Note: the PDK is modified. The flow below ran on ASAP7 with modified .lib files, in which the cells' delays, pin capacitances and power were randomly rescaled. The results are therefore not those of the original ASAP7. The other PDK files (.lef, .gds, wire RC) are unchanged.

File: src/rtl/mem_access_ctrl.sv
// mem_access_ctrl
//   Memory access sequencer between the datapath bus and a single-port
//   synchronous RAM with a one-cycle registered read. Holds the memory
//   address register (MAR) and memory data register (MDR). It accepts
//   one-cycle read/write requests, strobes the RAM, captures read data into
//   MDR and reports completion with a one-cycle done pulse.
//
//   Optional feature macro: MEM_FAULT_EN
//     defined   : a request with addr_in > MEM_TOP skips the RAM, goes
//                 straight to DONE and raises fault in that DONE cycle.
//     undefined : every address is legal and fault is constant 0.
//
// Ports
//   clock      in   system clock, all state changes on posedge
//   clear      in   synchronous active-high reset
//   rd_req     in   read request, sampled only in IDLE
//   wr_req     in   write request, sampled only in IDLE (wins over rd_req)
//   addr_in    in   address latched into MAR on an accepted request
//   wdata_in   in   write data latched into MDR on a write or mdr_ld
//   mdr_ld     in   direct bus load of MDR, honoured in IDLE with no request
//   busy       out  high from the cycle after acceptance until DONE exits
//   done       out  one-cycle completion pulse
//   mdr_out    out  current MDR contents
//   ram_read   out  RAM read strobe
//   ram_write  out  RAM write strobe
//   ram_addr   out  RAM address (MAR)
//   ram_wdata  out  RAM write data (MDR)
//   ram_rdata  in   RAM registered read data
//   fault      out  out-of-range access flag
module mem_access_ctrl #(
  parameter int ADDR_W  = 9,
  parameter int DATA_W  = 32,
  parameter int MEM_TOP = 511
) (
  input  logic              clock,
  input  logic              clear,
  input  logic              rd_req,
  input  logic              wr_req,
  input  logic [ADDR_W-1:0] addr_in,
  input  logic [DATA_W-1:0] wdata_in,
  input  logic              mdr_ld,
  output logic              busy,
  output logic              done,
  output logic [DATA_W-1:0] mdr_out,
  output logic              ram_read,
  output logic              ram_write,
  output logic [ADDR_W-1:0] ram_addr,
  output logic [DATA_W-1:0] ram_wdata,
  input  logic [DATA_W-1:0] ram_rdata,
  output logic              fault
);

`ifdef MEM_FAULT_EN
  localparam bit FAULT_EN = 1'b1;
`else
  localparam bit FAULT_EN = 1'b0;
`endif

  // Compare one bit wider than the address so a MEM_TOP equal to the full
  // address range is an ordinary value, not the all-ones corner.
  localparam logic [ADDR_W:0] TOP_EXT = (ADDR_W+1)'(MEM_TOP);

  typedef enum logic [2:0] {
    IDLE,
    RD_ISSUE,
    RD_CAP,
    WR_ISSUE,
    DONE
  } state_t;

  state_t            state;
  logic [ADDR_W-1:0] mar;
  logic [DATA_W-1:0] mdr;
  logic              fault_q;
  logic              addr_bad;

  // With the feature disabled FAULT_EN folds this to a constant 0, so the
  // fault flag and the skip-to-DONE path vanish.
  assign addr_bad = FAULT_EN && ({1'b0, addr_in} > TOP_EXT);

  always_ff @(posedge clock) begin
    if (clear) begin
      state   <= IDLE;
      mar     <= '0;
      mdr     <= '0;
      fault_q <= 1'b0;
    end else begin
      fault_q <= 1'b0;
      case (state)
        IDLE: begin
          if (wr_req) begin
            mar     <= addr_in;
            mdr     <= wdata_in;
            fault_q <= addr_bad;
            state   <= addr_bad ? DONE : WR_ISSUE;
          end else if (rd_req) begin
            mar     <= addr_in;
            fault_q <= addr_bad;
            state   <= addr_bad ? DONE : RD_ISSUE;
          end else if (mdr_ld) begin
            mdr <= wdata_in;
          end
        end
        // RAM samples MAR at the edge closing this cycle.
        RD_ISSUE: state <= RD_CAP;
        // Registered RAM output is valid during this cycle.
        RD_CAP: begin
          mdr   <= ram_rdata;
          state <= DONE;
        end
        WR_ISSUE: state <= DONE;
        DONE:     state <= IDLE;
        default:  state <= IDLE;
      endcase
    end
  end

  // Strobes and handshake decode from the state register only.
  assign busy      = (state != IDLE);
  assign done      = (state == DONE);
  assign ram_read  = (state == RD_ISSUE);
  assign ram_write = (state == WR_ISSUE);
  assign fault     = fault_q;

  assign mdr_out   = mdr;
  assign ram_addr  = mar;
  assign ram_wdata = mdr;

endmodule

File: config.mk
export PLATFORM = asap7
export DESIGN_NAME = mem_access_ctrl
export DESIGN_NICKNAME = d
export VERILOG_FILES = /design/src/rtl/mem_access_ctrl.sv
export SDC_FILE = /design/constraint.sdc
export NUM_CORES = 1
export LEC_CHECK = 0
export ABC_AREA = 0
export ABC_CLOCK_PERIOD_IN_PS = 252
export BUFFER_PORTS_ARGS = -buffer_cell BUFx2_ASAP7_75t_R
export CELL_PAD_IN_SITES_DETAIL_PLACEMENT = 0
export CELL_PAD_IN_SITES_GLOBAL_PLACEMENT = 1
export CORE_MARGIN = 3
export CORE_UTILIZATION = 35
export CORNER = TC
export DETAILED_ROUTE_END_ITERATION = 10
export GPL_ROUTABILITY_DRIVEN = 0
export PLACE_DENSITY = 0.88
export SLEW_MARGIN = 15
export SYNTH_ARGS = -nofsm -noshare
export SYNTH_HDL_FRONTEND = slang
export SYNTH_SLANG_ARGS = --single-unit
export TC_NLDM_LIB_FILES = /design/modified/asap7sc7p5t_AO_RVT_TT_nldm_211120.lib /design/modified/asap7sc7p5t_INVBUF_RVT_TT_nldm_220122.lib /design/modified/asap7sc7p5t_OA_RVT_TT_nldm_211120.lib /design/modified/asap7sc7p5t_SIMPLE_RVT_TT_nldm_211120.lib /design/modified/asap7sc7p5t_SEQ_RVT_TT_nldm_220123.lib
File: constraint.sdc
# times in ps, capacitances in fF
create_clock -name clock -period 252 [get_ports clock]
set_clock_uncertainty 20 [all_clocks]
set_input_delay 37.8 -clock clock [delete_from_list [all_inputs] [get_ports clock]]
set_output_delay 37.8 -clock clock [all_outputs]
set_load 5 [all_outputs]
File: asap7_excerpts/config.mk
# From asap7/config.mk (excerpt)
# A value set with ?= is a default, which the design's own settings replace.
export DONT_USE_CELLS          = *x1p*_ASAP7* *xp*_ASAP7*
export DONT_USE_CELLS          += SDF* ICG*
export PLACE_DENSITY ?= 0.60
export MIN_ROUTING_LAYER       ?= M2
export MIN_CLK_ROUTING_LAYER   ?= M4
export MAX_ROUTING_LAYER       ?= M7
File: asap7_excerpts/tech.lef
# From asap7/lef/asap7_tech_1x_201209.lef (excerpt)
LAYER M1
  TYPE ROUTING ;
  DIRECTION VERTICAL ;
  PITCH 0.036 ;
  WIDTH 0.018 ;
END M1
LAYER M2
  TYPE ROUTING ;
  DIRECTION HORIZONTAL ;
  WIDTH 0.018 ;
  PITCH 0.045 0.036 ;
END M2
LAYER M3
  TYPE ROUTING ;
  DIRECTION VERTICAL ;
  PITCH 0.036 ;
  WIDTH 0.018 ;
END M3
LAYER M4
  TYPE ROUTING ;
  DIRECTION HORIZONTAL ;
  PITCH 0.048 ;
  WIDTH 0.024 ;
END M4
LAYER M5
  TYPE ROUTING ;
  DIRECTION VERTICAL ;
  PITCH 0.048 ;
  WIDTH 0.024 ;
END M5
LAYER M6
  TYPE ROUTING ;
  DIRECTION HORIZONTAL ;
  PITCH 0.064 ;
  WIDTH 0.032 ;
END M6
LAYER M7
  TYPE ROUTING ;
  DIRECTION VERTICAL ;
  PITCH 0.064 ;
  WIDTH 0.032 ;
  TYPE ROUTING ;
  DIRECTION VERTICAL ;
END M7
# From asap7/lef/asap7sc7p5t_28_R_1x_220121a.lef (excerpt)
SITE asap7sc7p5t
  CLASS CORE ;
  SIZE 0.054 BY 0.270 ;
END asap7sc7p5t
File: asap7_excerpts/setRC.tcl
# From asap7/setRC.tcl (excerpt)
# kohm/um and fF/um, for estimates until the routed wires are extracted.
set_layer_rc -layer M2 -resistance 4.62311E-02 -capacitance 1.84542E-01
set_layer_rc -layer M3 -resistance 3.63251E-02 -capacitance 1.53955E-01
set_layer_rc -layer M4 -resistance 2.03083E-02 -capacitance 1.89434E-01
set_layer_rc -layer M5 -resistance 1.93005E-02 -capacitance 1.71593E-01
set_layer_rc -layer M6 -resistance 1.18619E-02 -capacitance 1.76146E-01
set_layer_rc -layer M7 -resistance 1.25311E-02 -capacitance 1.47030E-01
set_wire_rc -signal -resistance 3.23151E-02 -capacitance 1.73323E-01
set_wire_rc -clock -resistance 5.13971E-02 -capacitance 1.44549E-01
File: asap7_excerpts/modified/cells.lib
/* modified .lib: these are not the original PDK's values */
/* Excerpt of the modified library that the flow read. It holds, for a selection of cell families,
   the type with the most total area after synthesis. Some cells of the worst setup path after
   synthesis are included. Some of that path's arcs have their delay table, with only the index
   points near the path's slews and loads. Further tables are examples, with their first few index
   points only. Units and nominal conditions, the same in each file, are given once. Everything else
   is left out. */
/* /design/modified/asap7sc7p5t_AO_RVT_TT_nldm_211120.lib (modified) */
library (asap7sc7p5t_AO_RVT_TT_nldm_211120) {
  delay_model : table_lookup;
  capacitive_load_unit (1,ff);
  leakage_power_unit : "1pW";
  time_unit : "1ps";
  voltage_unit : "1V";
  input_threshold_pct_fall : 50;
  input_threshold_pct_rise : 50;
  nom_voltage : 0.7;
  output_threshold_pct_fall : 50;
  output_threshold_pct_rise : 50;
  slew_lower_threshold_pct_fall : 10;
  slew_lower_threshold_pct_rise : 10;
  slew_upper_threshold_pct_fall : 90;
  slew_upper_threshold_pct_rise : 90;
  lu_table_template (delay_template_7x7_x1) {
    variable_1 : input_net_transition;
    variable_2 : total_output_net_capacitance;
  }
  power_lut_template (power_template_7x7_x1) {
    variable_1 : input_transition_time;
    variable_2 : total_output_net_capacitance;
  }
  cell (AO21x1_ASAP7_75t_R) {
    area : 0.08748;
    leakage_power () {
      value : 160.16;
    }
    pin (Y) {
      direction : output;
      function : "(A1 * A2) + (B)";
      timing () {
        related_pin : "A1";
        timing_sense : positive_unate;
        timing_type : combinational;
        cell_rise (delay_template_7x7_x1) {
          index_1 ("5, 10, 20");
          index_2 ("0.72, 1.44");
          values ( \
            "16.1554, 19.3262", \
            "17.2288, 20.3982", \
            "19.2007, 22.3734" \
          );
        }
      }
      internal_power () {
        related_pin : "B";
        when : "(!A1 * !A2)";
        rise_power (power_template_7x7_x1) {
          index_1 ("5, 10");
          index_2 ("0.72, 1.44, 2.88");
          values ( \
            "0.141501, 0.147176, 0.151823", \
            "0.135677, 0.141032, 0.145849" \
          );
        }
      }
    }
    pin (A1) {
      direction : input;
      capacitance : 0.567145;
      rise_capacitance : 0.567145;
      fall_capacitance : 0.558429;
    }
    pin (A2) {
      direction : input;
      capacitance : 0.58142;
      rise_capacitance : 0.58142;
      fall_capacitance : 0.581002;
    }
    pin (B) {
      direction : input;
      capacitance : 0.582152;
      rise_capacitance : 0.5758;
      fall_capacitance : 0.582152;
    }
  }
}
/* /design/modified/asap7sc7p5t_INVBUF_RVT_TT_nldm_220122.lib (modified) */
library (asap7sc7p5t_INVBUF_RVT_TT_nldm_211120) {
  lu_table_template (delay_template_7x7_x1) {
    variable_1 : input_net_transition;
    variable_2 : total_output_net_capacitance;
  }
  cell (BUFx2_ASAP7_75t_R) {
    area : 0.0729;
    leakage_power () {
      value : 105.048;
    }
    pin (Y) {
      direction : output;
      function : "A";
      timing () {
        related_pin : "A";
        timing_sense : positive_unate;
        timing_type : combinational;
        cell_rise (delay_template_7x7_x1) {
          index_1 ("10, 20");
          index_2 ("2.88, 5.76, 11.52");
          values ( \
            "17.5564, 22.4209, 31.5118", \
            "20.1569, 24.9127, 34.0015" \
          );
        }
      }
    }
    pin (A) {
      direction : input;
      capacitance : 0.507565;
      rise_capacitance : 0.507565;
      fall_capacitance : 0.507518;
    }
  }
  cell (BUFx6f_ASAP7_75t_R) {
    area : 0.1458;
    pin (Y) {
      direction : output;
      function : "A";
      timing () {
        related_pin : "A";
        timing_sense : positive_unate;
        timing_type : combinational;
        cell_rise (delay_template_7x7_x1) {
          index_1 ("10, 20");
          index_2 ("5.76, 11.52");
          values ( \
            "14.8808, 18.245", \
            "17.4844, 20.8347" \
          );
        }
      }
    }
    pin (A) {
      direction : input;
      capacitance : 1.14273;
      rise_capacitance : 1.14161;
      fall_capacitance : 1.14273;
    }
  }
  cell (INVx1_ASAP7_75t_R) {
    area : 0.04374;
    leakage_power () {
      value : 64.4601;
    }
    pin (Y) {
      direction : output;
      function : "!A";
      timing () {
        related_pin : "A";
        timing_sense : negative_unate;
        timing_type : combinational;
        cell_rise (delay_template_7x7_x1) {
          index_1 ("5, 10, 20");
          index_2 ("0.72, 1.44");
          values ( \
            "3.66079, 5.21586", \
            "4.61066, 6.15643", \
            "6.1444, 8.09236" \
          );
        }
      }
    }
    pin (A) {
      direction : input;
      capacitance : 0.750113;
      rise_capacitance : 0.750113;
      fall_capacitance : 0.749773;
    }
  }
}
/* /design/modified/asap7sc7p5t_OA_RVT_TT_nldm_211120.lib (modified) */
library (asap7sc7p5t_OA_RVT_TT_nldm_211120) {
  lu_table_template (delay_template_7x7_x1) {
    variable_1 : input_net_transition;
    variable_2 : total_output_net_capacitance;
  }
  power_lut_template (power_template_7x7_x1) {
    variable_1 : input_transition_time;
    variable_2 : total_output_net_capacitance;
  }
  cell (OA211x2_ASAP7_75t_R) {
    area : 0.11664;
    leakage_power () {
      value : 182.213;
    }
    pin (Y) {
      direction : output;
      function : "(A1 * B * C) + (A2 * B * C)";
      timing () {
        related_pin : "A1";
        timing_sense : positive_unate;
        timing_type : combinational;
        cell_rise (delay_template_7x7_x1) {
          index_1 ("5, 10, 20");
          index_2 ("1.44, 2.88, 5.76");
          values ( \
            "21.0999, 24.4578, 30.0642", \
            "22.23, 25.5921, 31.1919", \
            "24.7124, 28.0624, 33.6456" \
          );
        }
      }
      internal_power () {
        related_pin : "C";
        when : "(!A1 * A2 * B)";
        rise_power (power_template_7x7_x1) {
          index_1 ("5, 10");
          index_2 ("1.44, 2.88");
          values ( \
            "0.231713, 0.239324", \
            "0.229286, 0.237068" \
          );
        }
      }
    }
    pin (A1) {
      direction : input;
      capacitance : 0.536901;
      rise_capacitance : 0.531435;
      fall_capacitance : 0.536901;
    }
    pin (A2) {
      direction : input;
      capacitance : 0.568599;
      rise_capacitance : 0.568316;
      fall_capacitance : 0.568599;
    }
    pin (B) {
      direction : input;
      capacitance : 0.433193;
      rise_capacitance : 0.433193;
      fall_capacitance : 0.426304;
    }
    pin (C) {
      direction : input;
      capacitance : 0.444899;
      rise_capacitance : 0.444899;
      fall_capacitance : 0.435442;
    }
  }
}
/* /design/modified/asap7sc7p5t_SIMPLE_RVT_TT_nldm_211120.lib (modified) */
library (asap7sc7p5t_SIMPLE_RVT_TT_nldm_211120) {
  lu_table_template (delay_template_7x7_x1) {
    variable_1 : input_net_transition;
    variable_2 : total_output_net_capacitance;
  }
  cell (AND2x2_ASAP7_75t_R) {
    area : 0.08748;
    leakage_power () {
      value : 142.297;
    }
    pin (Y) {
      direction : output;
      function : "(A * B)";
      timing () {
        related_pin : "B";
        timing_sense : positive_unate;
        timing_type : combinational;
        cell_rise (delay_template_7x7_x1) {
          index_1 ("5, 10, 20, 40");
          index_2 ("1.44, 2.88, 5.76");
          values ( \
            "18.8058, 22.3097, 28.4138", \
            "20.4107, 23.908, 29.9904", \
            "23.3674, 26.8388, 32.9393", \
            "28.31, 31.8663, 38.037" \
          );
        }
      }
    }
    pin (A) {
      direction : input;
      capacitance : 0.521992;
      rise_capacitance : 0.521992;
      fall_capacitance : 0.507711;
    }
    pin (B) {
      direction : input;
      capacitance : 0.568428;
      rise_capacitance : 0.568107;
      fall_capacitance : 0.568428;
    }
  }
  cell (NAND2x1_ASAP7_75t_R) {
    area : 0.08748;
    leakage_power () {
      value : 134.116;
    }
    pin (Y) {
      direction : output;
      function : "(!A) + (!B)";
      timing () {
        related_pin : "A";
        timing_sense : negative_unate;
        timing_type : combinational;
        cell_rise (delay_template_7x7_x1) {
          index_1 ("5, 10, 20");
          index_2 ("0.72, 1.44");
          values ( \
            "7.67905, 9.87256", \
            "8.94845, 11.214", \
            "11.6555, 13.8783" \
          );
        }
      }
    }
    pin (A) {
      direction : input;
      capacitance : 1.12881;
      rise_capacitance : 1.12881;
      fall_capacitance : 1.08753;
    }
    pin (B) {
      direction : input;
      capacitance : 1.12898;
      rise_capacitance : 1.12728;
      fall_capacitance : 1.12898;
    }
  }
  cell (NOR2x1_ASAP7_75t_R) {
    area : 0.08748;
    leakage_power () {
      value : 119.812;
    }
    pin (Y) {
      direction : output;
      function : "(!A * !B)";
      timing () {
        related_pin : "A";
        timing_sense : negative_unate;
        timing_type : combinational;
        cell_rise (delay_template_7x7_x1) {
          index_1 ("5, 10, 20");
          index_2 ("0.72, 1.44, 2.88");
          values ( \
            "7.88173, 10.2644, 14.9582", \
            "9.15863, 11.5601, 16.2783", \
            "11.186, 13.8582, 18.6017" \
          );
        }
      }
    }
    pin (A) {
      direction : input;
      capacitance : 1.11151;
      rise_capacitance : 1.06975;
      fall_capacitance : 1.11151;
    }
    pin (B) {
      direction : input;
      capacitance : 1.12907;
      rise_capacitance : 1.12907;
      fall_capacitance : 1.12633;
    }
  }
  cell (OR4x1_ASAP7_75t_R) {
    area : 0.10206;
    leakage_power () {
      value : 103.039;
    }
    pin (Y) {
      direction : output;
      function : "(A) + (B) + (C) + (D)";
      timing () {
        related_pin : "A";
        timing_sense : positive_unate;
        timing_type : combinational;
        cell_rise (delay_template_7x7_x1) {
          index_1 ("5, 10, 20");
          index_2 ("0.72, 1.44, 2.88");
          values ( \
            "10.5273, 12.9185, 17.4605", \
            "11.8493, 14.2292, 18.7754", \
            "14.1229, 16.5043, 21.0563" \
          );
        }
      }
    }
    pin (A) {
      direction : input;
      capacitance : 0.71541;
      rise_capacitance : 0.71541;
      fall_capacitance : 0.710998;
    }
    pin (B) {
      direction : input;
      capacitance : 0.662226;
      rise_capacitance : 0.649289;
      fall_capacitance : 0.662226;
    }
    pin (C) {
      direction : input;
      capacitance : 0.657332;
      rise_capacitance : 0.644435;
      fall_capacitance : 0.657332;
    }
    pin (D) {
      direction : input;
      capacitance : 0.680678;
      rise_capacitance : 0.66575;
      fall_capacitance : 0.680678;
    }
  }
  cell (TIELOx1_ASAP7_75t_R) {
    area : 0.04374;
    leakage_power () {
      value : 1.80459;
    }
    pin (L) {
      direction : output;
      function : "0";
    }
  }
}
/* /design/modified/asap7sc7p5t_SEQ_RVT_TT_nldm_220123.lib (modified) */
library (asap7sc7p5t_SEQ_RVT_TT_nldm_220123) {
  lu_table_template (delay_template_7x7) {
    variable_1 : input_net_transition;
    variable_2 : total_output_net_capacitance;
  }
  power_lut_template (passive_power_template_7x1) {
    variable_1 : input_transition_time;
  }
  cell (DFFHQNx1_ASAP7_75t_R) {
    area : 0.2916;
    leakage_power () {
      value : 298.658;
    }
    pin (QN) {
      direction : output;
      function : "IQN";
      timing () {
        related_pin : "CLK";
        timing_sense : non_unate;
        timing_type : rising_edge;
        cell_rise (delay_template_7x7) {
          index_1 ("5, 10");
          index_2 ("0.72, 1.44, 2.88");
          values ( \
            "26.2559, 28.9848, 33.4291", \
            "27.2223, 29.9542, 34.3996" \
          );
        }
      }
    }
    pin (CLK) {
      direction : input;
      capacitance : 0.579178;
      rise_capacitance : 0.57885;
      fall_capacitance : 0.579178;
      internal_power () {
        when : "(!D * !QN)";
        fall_power (passive_power_template_7x1) {
          index_1 ("5, 10, 20");
          values ( \
            "0.482023, 0.47914, 0.474185" \
          );
        }
      }
    }
    pin (D) {
      direction : input;
      capacitance : 0.681763;
      rise_capacitance : 0.681763;
      fall_capacitance : 0.677961;
    }
    ff (IQN,IQNN) {
      clocked_on : "CLK";
      next_state : "!D";
    }
  }
}
Results with the modified .lib:
# The excerpt's cells in the synthesized netlist
[synth_cells_by_type]
columns = ["cell", "n", "total_area_um2"]
rows = [
  ["DFFHQNx1", 44, 12.830],
  ["AO21x1", 64, 5.599],
  ["OA211x2", 42, 4.899],
  ["BUFx2", 46, 3.353],
  ["AND2x2", 35, 3.062],
  ["INVx1", 45, 1.968],
  ["NAND2x1", 11, 0.962],
  ["BUFx6f", 5, 0.729],
  ["NOR2x1", 2, 0.175],
  ["OR4x1", 1, 0.102],
  ["TIELOx1", 1, 0.044],
  ["types not in the excerpt (5)", 9, 0.962],
  ["all cells", 305, 34.686],
]

# Worst setup path after synthesis, arc by arc
# Ideal clock, no wire load.
[synth_launch]
path_kind = "register to output"
launch_clock_arrival_ps = 0.0
[synth_path_arcs]
columns = ["cell", "arc", "edge_in_out", "input_transition_ps", "load_fF", "cell_delay_ps", "t_out_ps"]
rows = [
  ["DFFHQNx1", "CLK to QN", "rise to rise", 0.0, 1.14, 26.9, 26.9],
  ["BUFx6f", "A to Y", "rise to rise", 12.3, 6.96, 16.2, 43.1],
  ["BUFx2", "A to Y", "rise to rise", 11.5, 5.95, 23.1, 66.1],
  ["AND2x2", "B to Y", "rise to rise", 23.5, 1.01, 23.2, 89.3],
  ["AND2x2", "B to Y", "rise to rise", 10.0, 5.00, 28.4, 117.7],
]
[synth_capture]
arrival_time_ps = 117.7
t_required_ps = 194.2
path_slack_ps = 76.5

Results with the modified .lib:
==> summary.txt <==
Cells and area
  – Multi-input gate area: 15.4 µm²
  – Commonest non-fill, non-tap cell in the layout: BUFx2
  – Layout overhead on the synthesized area: 31.4%
  – Reg area: 12.8 µm²
  – # nets final: 507
  – Fillers: 541
  – Antenna Cells: 0
  – Commonest cells after routing, fill and taps aside: 170 x BUFx2, 64 x AO21x1, 45 x INVx1
  – Share of cells above drive strength 1: 60.1%

Timing
  – Fin worst setup slack: 11.0 ps
  – Achievable frequency: 4150 MHz
  – RSZ-0062 raised after global routing: false
  – Relative slew margins: 55.8%
  – Max Slew Vio Count: 0
  – Fin Setup TNS: 0 ps
  – Hold Worst Slack: 3.03 ps
  – Final min period: 241 ps
  – Final Hold Viols: 0
  – Worst slew pin tran: 142 ps
  – Final period util: 95.6%
  – # setup viols final: 0

Floorplan
  – Placeable Area: 93.4 µm²
  – # rows: 35
  – Die Wd: 16.0 µm
  – Die ar.: 255 µm²
  – Num ports: 156
  – DIE HEIGHT: 16.0 µm
  – Initial Utilization: 37.1%

Clocking
  – CTS max path bufs: 2
  – Skew-Pair Late Insertion Delay: 45 ps
  – CTS buffer count: 5
  – CTS tree: built
  – Clock transition at path regs: 36 ps
  – CTS H-tree lvls: 2
  – Post-CTS Setup Bufs: 0
  – Root buffer cell: BUFx2
  – Clock sinks: 44

Placed design
  – IO Port Bufs: 154
  – DP Worst Slack: 44.7 ps
  – Detailed-placement wirelength estimate: 994 µm

Pwr
  – Power per cell area: 15700 mW/mm²
  – Pwr Total: 0.717 mW
  – Worst VDD drop: 3450 µV
  – P_leak: 41.1 nW

Worst setup path
  – Crit path kind: reg -> out
  – Max FO, Critical Path: 35
  – Critical path arrival: 183 ps
  – Critical Path Source Type: flip-flop
  – Reg2reg setup slack: 40 ps
  – Critical Path End Type: primary output
  – Capturing point of the worst reg2reg path: mdr_out[10]$_SDFFE_PP0P_
  – Crit. Startpoint: state[1]$_SDFFE_PP0P_
  – RR Startpoint: state[1]$_SDFFE_PP0P_
  – Req. time, crit path: 194 ps
  – R2r worst-path depth: 5

Global route
  – First-pass GRT wire length: 1.65 mm
  – Vias in the first global route: 2867
  – Total Routing Usage GR: 5.35%
  – Largest net degree at the start of global routing: 44
  – GRT overflow: 0

Synth
  – Avg Cell Area, Syn: 0.114 µm²
  – Syn_nets: 383
  – Cells after Synth: 305
  – Seq cells post-synth: 44
  – Seq/Total Area, Yosys: 37.0%
  – Mapped Area: 34.7 µm²
  – Synth Warn #: 1
  – Unique cell type count in the Yosys netlist: 16

Flow run
  – Max-cap viol count: 0

Worst hold path
  – Worst hold path cell count: 2
  – HP Start: wr_req
  – Hold EP: state[1]$_SDFFE_PP0P_
  – HP Class: in -> reg

Drt
  – # DRC: 0
  – WL/cell: 2.38 µm
  – Vias: 2967
  – First-pass detailed-route iteration total: 4
  – M3 wire len: 429 µm
  – Antenna Nets Post-Route: 0
  – WL M4: 201 µm
  – WL M2: 347 µm
  – Iter 0 DRT Violations: 63
  – Vias/cell: 5.95
  – Drt total wl: 1.19 mm

Outcome
  – Status: finished, final reports clean
==> area by class of cell <==
type                       count  area share [%]
clock buffer                   6           0.991
clock inverter                 1           0.128
inverter                      46            4.51
multi-input combinational    159            33.7
sequential                    44            28.1
tap                           70            4.48
tie                            1          0.0959
timing repair buffer         172            28.0
==> cell families (layout without fill, tap and decap cells) <==
| family | after synthesis | in the layout | synth area share [%] |
|---|---|---|---|
| AND/OR/NAND/NOR | 52 | 52 | 13.2 |
| AO/OA/AOI/OAI | 107 | 107 | 30.9 |
| flip-flops | 44 | 44 | 37.0 |
| buffers and inverters | 101 | 225 | 18.8 |
| other | 1 | 1 | 0.126 |
==> where the power goes <==
| group | total [mW] | switching (mW) | internal, mW |
|---|---|---|---|
| Clock | 0.115 | 0.0733 | 0.0414 |
| Combinational | 0.383 | 0.188 | 0.195 |
| Sequential | 0.219 | 0.0126 | 0.207 |
==> worst max path at each step <==
stage / end / slack [ps] / cells past startpoint
4_1_cts: ram_read / 1 / 4
3_3_place_gp: ram_read / 46 / 4
6_report: ram_read / 11 / 4
5_1_grt: ram_read / 3 / 4
2_1_floorplan: ram_read / 76 / 4
3_5_place_dp: ram_read / 45 / 4
==> metrics by stage <==
stage | utilization (%) | cells | area [µm²]
2_1_floorplan | - | 305 | 34.7
3_3_place_gp | 47.3 | 481 | 44.2
3_5_place_dp | 47.3 | 481 | 44.2
4_1_cts | 48.7 | 499 | 45.5
5_1_grt | 48.8 | 499 | 45.6
6_report | 48.8 | 499 | 45.6
==> per-layer routing <==
layer	GRT usage [%]	share of wire [%]
M2	8.60	29
M3	8.61	36
M4	4.46	17
M5	5.36	18
M6	0	0
M7	0	0
==> critical path: stages (launching register included) <==
cell and delay [ps]:
DFFHQNx1 42, BUFx6f 27, AND2x2 27, AND2x2 19, BUFx2 21
==> synthesized netlist by cell type <==
cell type | n | area share [%]
OR4x1 | 1 | 0.29
INVx1 | 45 | 5.7
BUFx2 | 46 | 9.7
AND2x2 | 35 | 8.8
NAND2x1 | 11 | 2.8
NOR2x1 | 2 | 0.50
AO211x2 | 1 | 0.67
BUFx6f | 5 | 2.1
AO21x1 | 64 | 16
AND3x1 | 3 | 0.76
BUFx4f | 1 | 0.34
OA211x2 | 42 | 14
TIELOx1 | 1 | 0.13
INVx4 | 1 | 0.25
BUFx3 | 3 | 0.76
DFFHQNx1 | 44 | 37
==> registers in the layout, summed over array words and instances, names as in the netlist <==
| signal | flops |
|---|---|
| ram_addr | 9 |
| mdr_out | 32 |
| state | 3 |
==> what timing repair did <==
action,4_1_cts,5_1_grt
endpoints found under the setup margin,1,2
hold buffers,11,0
hold endpoints to repair,10,0
resized for setup,2,3
Power figures use the tool's default switching activity.
